--- src/rtl/spi_reg_bridge.sv ---
// rtl/spi_reg_bridge.sv - SPI byte strobes to byte-wide register bus bridge
module spi_reg_bridge #(
    parameter int unsigned TIMEOUT_CYCLES = 255,
    parameter logic [7:0]  READ_FILL      = 8'hFF
) (
    input  logic        clk_i,
    input  logic        rst_n_i,
    input  logic        cs_n_i,
    input  logic [7:0]  spi_data_i,
    input  logic [15:0] spi_addr_i,
    input  logic        spi_data_wr_i,
    output logic        spi_wr_done_o,
    input  logic        spi_data_req_i,
    output logic [7:0]  spi_data_o,
    output logic        spi_data_rd_o,
    output logic        reg_req_o,
    output logic        reg_we_o,
    output logic [15:0] reg_addr_o,
    output logic [7:0]  reg_wdata_o,
    input  logic [7:0]  reg_rdata_i,
    input  logic        reg_ack_i,
    output logic        err_o,
    input  logic        err_clr_i
);

    localparam logic [15:0] TO_LAST = 16'(TIMEOUT_CYCLES - 1);

    typedef enum logic [2:0] {
        S_IDLE,
        S_WR_BUS,
        S_WR_DONE,
        S_RD_BUS,
        S_RD_PRESENT,
        S_RD_DONE
    } state_t;

    logic wr_meta_q, wr_sync_q, wr_prev_q;
    logic rd_meta_q, rd_sync_q, rd_prev_q;
    logic cs_meta_q, cs_sync_q;
    logic wr_rise, rd_rise;

    state_t      state_q, state_d;
    logic [5:0]  offset_q, offset_d;
    logic [5:0]  base_off;
    logic [15:0] cnt_q, cnt_d;
    logic        pend_rd_q, pend_rd_d;
    logic        req_q, req_d;
    logic        we_q, we_d;
    logic [15:0] addr_q, addr_d;
    logic [7:0]  wdata_q, wdata_d;
    logic [7:0]  rdata_q, rdata_d;
    logic        wr_done_q, wr_done_d;
    logic        data_rd_q, data_rd_d;
    logic        err_q, err_d;
    logic        timeout_hit;

    // Two-flop synchronizers for the SPI-domain strobes plus an edge register
    always_ff @(posedge clk_i or negedge rst_n_i) begin
        if (!rst_n_i) begin
            wr_meta_q <= 1'b0;
            wr_sync_q <= 1'b0;
            wr_prev_q <= 1'b0;
            rd_meta_q <= 1'b0;
            rd_sync_q <= 1'b0;
            rd_prev_q <= 1'b0;
            cs_meta_q <= 1'b1;
            cs_sync_q <= 1'b1;
        end else begin
            wr_meta_q <= spi_data_wr_i;
            wr_sync_q <= wr_meta_q;
            wr_prev_q <= wr_sync_q;
            rd_meta_q <= spi_data_req_i;
            rd_sync_q <= rd_meta_q;
            rd_prev_q <= rd_sync_q;
            cs_meta_q <= cs_n_i;
            cs_sync_q <= cs_meta_q;
        end
    end

    assign wr_rise = wr_sync_q & ~wr_prev_q;
    assign rd_rise = rd_sync_q & ~rd_prev_q;

    // Next-state and registered-output computation for the access FSM
    always_comb begin
        state_d     = state_q;
        offset_d    = offset_q;
        cnt_d       = cnt_q;
        pend_rd_d   = pend_rd_q;
        req_d       = req_q;
        we_d        = we_q;
        addr_d      = addr_q;
        wdata_d     = wdata_q;
        rdata_d     = rdata_q;
        wr_done_d   = wr_done_q;
        data_rd_d   = data_rd_q;
        timeout_hit = 1'b0;
        base_off    = cs_sync_q ? 6'd0 : offset_q;

        // A read edge arriving while busy is served once the FSM is back in IDLE
        if (rd_rise && (state_q != S_IDLE)) begin
            pend_rd_d = 1'b1;
        end

        case (state_q)
            S_IDLE: begin
                offset_d = base_off;
                if (wr_rise) begin
                    state_d = S_WR_BUS;
                    req_d   = 1'b1;
                    we_d    = 1'b1;
                    wdata_d = spi_data_i;
                    addr_d  = spi_addr_i + {10'd0, base_off};
                    cnt_d   = 16'd0;
                    if (rd_rise) begin
                        pend_rd_d = 1'b1;
                    end
                end else if (rd_rise || pend_rd_q) begin
                    state_d   = S_RD_BUS;
                    req_d     = 1'b1;
                    we_d      = 1'b0;
                    addr_d    = spi_addr_i + {10'd0, base_off};
                    cnt_d     = 16'd0;
                    pend_rd_d = 1'b0;
                end
            end
            S_WR_BUS: begin
                if (reg_ack_i || (cnt_q == TO_LAST)) begin
                    timeout_hit = ~reg_ack_i;
                    req_d       = 1'b0;
                    wr_done_d   = 1'b1;
                    state_d     = S_WR_DONE;
                end else begin
                    cnt_d = cnt_q + 16'd1;
                end
            end
            S_WR_DONE: begin
                if (!wr_sync_q) begin
                    wr_done_d = 1'b0;
                    offset_d  = offset_q + 6'd1;
                    state_d   = S_IDLE;
                end
            end
            S_RD_BUS: begin
                if (reg_ack_i) begin
                    rdata_d = reg_rdata_i;
                    req_d   = 1'b0;
                    state_d = S_RD_PRESENT;
                end else if (cnt_q == TO_LAST) begin
                    timeout_hit = 1'b1;
                    rdata_d     = READ_FILL;
                    req_d       = 1'b0;
                    state_d     = S_RD_PRESENT;
                end else begin
                    cnt_d = cnt_q + 16'd1;
                end
            end
            S_RD_PRESENT: begin
                data_rd_d = 1'b1;
                state_d   = S_RD_DONE;
            end
            S_RD_DONE: begin
                if (!rd_sync_q) begin
                    data_rd_d = 1'b0;
                    offset_d  = offset_q + 6'd1;
                    state_d   = S_IDLE;
                end
            end
            default: begin
                state_d = S_IDLE;
                req_d   = 1'b0;
            end
        endcase

        // A fresh timeout outranks a clear arriving in the same cycle
        if (timeout_hit) begin
            err_d = 1'b1;
        end else if (err_clr_i) begin
            err_d = 1'b0;
        end else begin
            err_d = err_q;
        end
    end

    // Access FSM state and registered outputs
    always_ff @(posedge clk_i or negedge rst_n_i) begin
        if (!rst_n_i) begin
            state_q   <= S_IDLE;
            offset_q  <= 6'd0;
            cnt_q     <= 16'd0;
            pend_rd_q <= 1'b0;
            req_q     <= 1'b0;
            we_q      <= 1'b0;
            addr_q    <= 16'd0;
            wdata_q   <= 8'd0;
            rdata_q   <= 8'd0;
            wr_done_q <= 1'b0;
            data_rd_q <= 1'b0;
            err_q     <= 1'b0;
        end else begin
            state_q   <= state_d;
            offset_q  <= offset_d;
            cnt_q     <= cnt_d;
            pend_rd_q <= pend_rd_d;
            req_q     <= req_d;
            we_q      <= we_d;
            addr_q    <= addr_d;
            wdata_q   <= wdata_d;
            rdata_q   <= rdata_d;
            wr_done_q <= wr_done_d;
            data_rd_q <= data_rd_d;
            err_q     <= err_d;
        end
    end

    assign reg_req_o     = req_q;
    assign reg_we_o      = we_q;
    assign reg_addr_o    = addr_q;
    assign reg_wdata_o   = wdata_q;
    assign spi_data_o    = rdata_q;
    assign spi_wr_done_o = wr_done_q;
    assign spi_data_rd_o = data_rd_q;
    assign err_o         = err_q;

endmodule

--- config.mk ---
export PLATFORM = ihp-sg13g2
export DESIGN_NAME = spi_reg_bridge
export DESIGN_NICKNAME = d
export VERILOG_FILES = /design/src/rtl/spi_reg_bridge.sv
export SDC_FILE = /design/constraint.sdc
export NUM_CORES = 1
export LEC_CHECK = 0
export BUFFER_PORTS_ARGS = -buffer_cell sg13g2_buf_2
export CAP_MARGIN = 20
export CORE_MARGIN = 30
export CORE_UTILIZATION = 35
export CTS_BUF_LIST = sg13g2_buf_4
export CTS_CLUSTER_SIZE = 8
export DETAILED_ROUTE_END_ITERATION = 10
export GPL_ROUTABILITY_DRIVEN = 0
export SLEW_MARGIN = 20
export SYNTH_ARGS = -nofsm -noshare
export SYNTH_HDL_FRONTEND = slang
export SYNTH_SLANG_ARGS = --single-unit
--- constraint.sdc ---
create_clock -name clk_i -period 3.55 [get_ports clk_i]
set_input_delay 0.71 -clock clk_i [delete_from_list [all_inputs] [get_ports clk_i]]
set_output_delay 0.71 -clock clk_i [all_outputs]
set_load 0.05 [all_outputs]
# Word-level counts from Yosys, hierarchy flattened
# Cells that the tools add are included.
# classes
reduce_logical	22
n_addsub	3
n_mux	46
bitwise_logic	6
eq_ne	14
# ops
operator	count
$mux W16	7
$pmux W16 S3	1
$mux W3	7
$mux W1	20
$mux W6	3
$pmux W3 S6	1
$pmux W6 S3	1
$add A16 B1 Y16 const B	1
$add A16 B6 Y16	1
$eq A16 B8 Y1 const B	1
$mux W8	2
$ne A2 B2 Y1 const B	6
$reduce_and A5 Y1	2
$reduce_bool A2 Y1	5
$reduce_bool A3 Y1	3
$reduce_and A2 Y1	4
$add A6 B1 Y6 const B	1
$eq A3 B2 Y1 const B	2
$eq A3 B3 Y1 const B	2
$ne A3 B3 Y1 const B	2
$pmux W1 S2	3
$reduce_and A3 Y1	2
$not A1 Y1	4
$pmux W1 S4	1
7 further kinds	9
# totals
output_inout_bits	37
regBits	71
in_bits	39
wordCells	111

# Longest topological paths before layout
# depth
word_depth	7
mapped_depth	9
depth_no_buf	6

# Least setup slack after synthesis
# Ideal clock, no wire load.
# synth_path
path_kind	input port to flip-flop
start	input spi_addr_i[1]
end	register addr_q[7], in the netlist reg_addr_o[7]
cell_stages	7
setup_time_ps	126
required_time_ps	3424
n_path_buf	1
slack_ps	1710
arrival_time_ps	1714
path_cell_list	or2_2 a221oi_1 o21ai_1 a221oi_1 buf_4 xor2_1 o21ai_1
# synth_between
elab_chain_cells	3
# synth_rtl
element	line	source
from (decl)	10	input logic [15:0] spi_addr_i,
$add A16 B6 Y16 *	112, 121	
$mux W16	117	end else if (rd_rise || pend_rd_q) begin
$mux W16 *	107	if (wr_rise) begin
to (signal assigned)	206	addr_q <= addr_d;
to (decl)	49	logic [15:0] addr_q, addr_d;
# Every way passes the cells marked *; elsewhere a longest branch is shown, timed or not. The select of a mux whose other input is x is not followed.
# A chain may end at the register's enable or synchronous reset.

# Worst setup path in the final report
# layout_path
start	input spi_addr_i[1]
end	register addr_q[13], in the netlist reg_addr_o[13]
# The elaborated chain is that of the path after synthesis.

==> results.md <==
- Cell repeated most along the worst path: a221oi_1
- Commonest non-fill, non-tap cell in the layout: buf_2
- Flops & latches, synth: 71
- R2r startpoint: cnt_q[0]$_DFFE_PN0P_
- First-pass GRT wire length: between 20 and 25 mm
- CP Class: in -> reg
- Share of layout cells above drive strength 1: 0.194
- WP data arrival: 2.12 ns
- Initial detailed-routing violation count: 128
- Synthesized area: around 6800 um2
- Root Driver: buf_4
- Cts hold-fix bufs: 0
- Max-cap violations: 0
- Hold/Removal Path Class: reg -> reg
- Final min period: 1.97 ns
- Wire length per cell: 25.5 um
- Final wirelength: 13.4 mm
- Clock latency at the later pin of the worst-skew pair: 0.28 ns
- Worst-Margin Slew: 0.369 ns
- Clk buf depth: 2
- Tcrit/Tclk final: 0.554
- Post-DP HPWL: approximately 11 mm
- P&R area growth vs syn: 14.3%
- Syn_area_per_cell: 16.4 um2
- Vias in the first global route: 3352
- DIE AREA: between 30000 and 40000 um2
- PwrDens: 369 nW/um2
- CP Cell Sequence: buf_2 > or2_2 > a221oi_1 > o21ai_1 > a221oi_1 > buf_1 > or4_2 > nand3_1
- H-tree level count: 4
- Unique masters post-synth: 36
- Post-synthesis mux area share: 0.0213
- Final Setup Violations: 0
- Sequential Area: 3480 um2
- Commonest cells after routing, fill and taps aside: buf_2, dfrbpq_1, o21ai_1
- Sink Count: 71
- Syn Inst Count: 414
- Clock slew at reported path FFs: ~0.040 ns
- Ports: 76
- Worst reg2reg path endpoint: cnt_q[14]$_DFFE_PN0P_
- Pre-antenna DRT Iters: 4
- Total Routing Usage GR: 0.0462
- Yosys warns: 1
- CP endpoint: reg_addr_o[13]$_DFFE_PN0P_
- Setup TNS: 0 ns
- CP Data Required Time: 3.71 ns
- Die width: roughly 200 um
- Antenna Violating Nets Remaining: 0
- Fmax: 508 MHz
- FILL cells: between 1000 and 1500
- Rows: 36
- Post-Syn Nets: around 450
- Largest net degree at the start of global routing: 17
- Clock Skews: 0.00696 ns
- Total power: 0.00287 W
- Critical Path Source Type: input port
- Largest family of logic cells by synthesized area: simple AND/OR/NAND/NOR gates
- PortBufs: 75
- DR WL Metal4: 246 um
- RSZ-0062 raised after global routing: false
- Final hold vios: 0
- Failing checks: fanout limit
- Crit path largest cell delay: roughly 0.33 ns
- WL Metal3: between 6 and 7 mm
- CTS tree: built
- Main flop type after synthesis: dfrbpq_1
- Max VDD drop: 0.00218 V
- Compound-cell area share of the yosys netlist: 0.135
- Static leakage power: roughly 730 nW
- Tapcell Cnt: 0
- Post-cts resize count: 0
- Drc violations: 0
- Via count: 3230
- Nets: 559
- Status: finished, violations left
- Sequential area share after synthesis: 0.511
- Worst setup EP type: flop
- Wire length on Metal2: 7.01 mm
- XOR/XNOR Fraction of Synth Area: 0.0256
- Rel. slew slack: 0.853
- Slew Viols, Final: 0
- Reg2reg path depth: 8
- Core area: ~19000 um2
- Area of the multi-input gates: 2980 um2
- Critical path's slowest cell: a221oi_1
- Post-CTS setup buffer count: 0
- Worst Path Max Fanout: 8
- Initial Util: 0.359
- CP Launch Point: spi_addr_i[1]
- Antenna violations before repair: 0
- ANT cells: 0
- Vias per cell: 6.13
- CTS Buf Count: 17
- Post-synthesis simple-gate area fraction: 0.256
- Die H: 199 um
- Overflow after GRT: 0
- Max-fanout violation count: 1
- Reg2Reg Setup Slack: 1.69 ns
synth_stat cells, types with 7 or more instances:
cell / instances / share of area
a21oi_1: 33 / 0.044
nand2_1: 40 / 0.043
nor2b_1: 14 / 0.019
inv_1: 19 / 0.015
nand3_1: 24 / 0.032
a22oi_1: 7 / 0.011
nand2b_1: 7 / 0.0093
buf_1: 11 / 0.012
o21ai_1: 49 / 0.065
or3_1: 13 / 0.024
mux2_1: 8 / 0.021
xnor2_1: 9 / 0.019
dfrbpq_1: 71 / 0.51
nor3_1: 10 / 0.013
and2_1: 11 / 0.015
nor2_1: 31 / 0.033
nand4_1: 9 / 0.014
metal layers:
layer / share of wire / vias to the layer above / track usage
Metal5: 0.00089 / - / 0
Metal4: 0.018 / 3 / 0
Metal3: 0.46 / 42 / 0.0759
Metal2: 0.52 / 1472 / 0.112
Metal1: - / 1713 / -
area by class of cell:
| cell class | instances | area share |
|---|---|---|
| flip-flops and latches | 71 | 0.447 |
| inverters | 19 | 0.0133 |
| clock buffers | 17 | 0.0317 |
| clock inverters | 9 | 0.00630 |
| multi-input cells | 302 | 0.382 |
| repair buffers | 109 | 0.119 |
flip-flops by register name, indices dropped and copies added, names as in the netlist, 3 cells and up:
register     count
reg_wdata_o      8
spi_data_o       8
offset_q         6
state_q          3
reg_addr_o      16
cnt_q           16
through the flow:
stage	setup slack [ns]	util	area (um2)	instances	hold slack, ns
4_1_cts	1.59	0.411	7780	527	0.196
5_1_grt	1.44	0.411	7780	527	0.198
3_3_place_gp	1.32	0.395	7480	501	0.185
6_report	1.58	0.411	7780	527	0.196
3_5_place_dp	1.29	0.395	7480	501	0.184
2_1_floorplan	1.71	-	6810	414	0.184
worst min path at each step:
stage	startpoint	endpoint	slack (ns)	cells after the start
2_1_floorplan	cs_meta_q$_DFF_PN1_	cs_sync_q$_DFF_PN1_	0.18	0
3_3_place_gp	wr_meta_q$_DFF_PN0_	wr_sync_q$_DFF_PN0_	0.18	0
3_5_place_dp	rd_meta_q$_DFF_PN0_	rd_sync_q$_DFF_PN0_	0.18	0
4_1_cts	rd_meta_q$_DFF_PN0_	rd_sync_q$_DFF_PN0_	0.20	0
5_1_grt	rd_meta_q$_DFF_PN0_	rd_sync_q$_DFF_PN0_	0.20	0
6_report	rd_meta_q$_DFF_PN0_	rd_sync_q$_DFF_PN0_	0.20	0
kinds of logic (layout without fill, tap and decap cells):
group,Yosys count,count (layout)
buffers and inverters,41,154
multiplexers,8,8
AO/OA/AOI/OAI,96,96
AND/OR/NAND/NOR,186,186
XOR/XNOR,12,12
flip-flops,71,71
critical path, delay by kind of cell:
family                 cells  cell delay [ns]
AND/OR/NAND/NOR            3             0.33
buffers and inverters      2             0.32
AO/OA/AOI/OAI              3             0.76
report_power, final:
group          switching (W)  total, W  internal, W
clock network       0.000190  0.000373     0.000182
logic               0.000684   0.00100     0.000317
registers          0.0000889   0.00150      0.00141
Power figures use the tool's default switching activity.
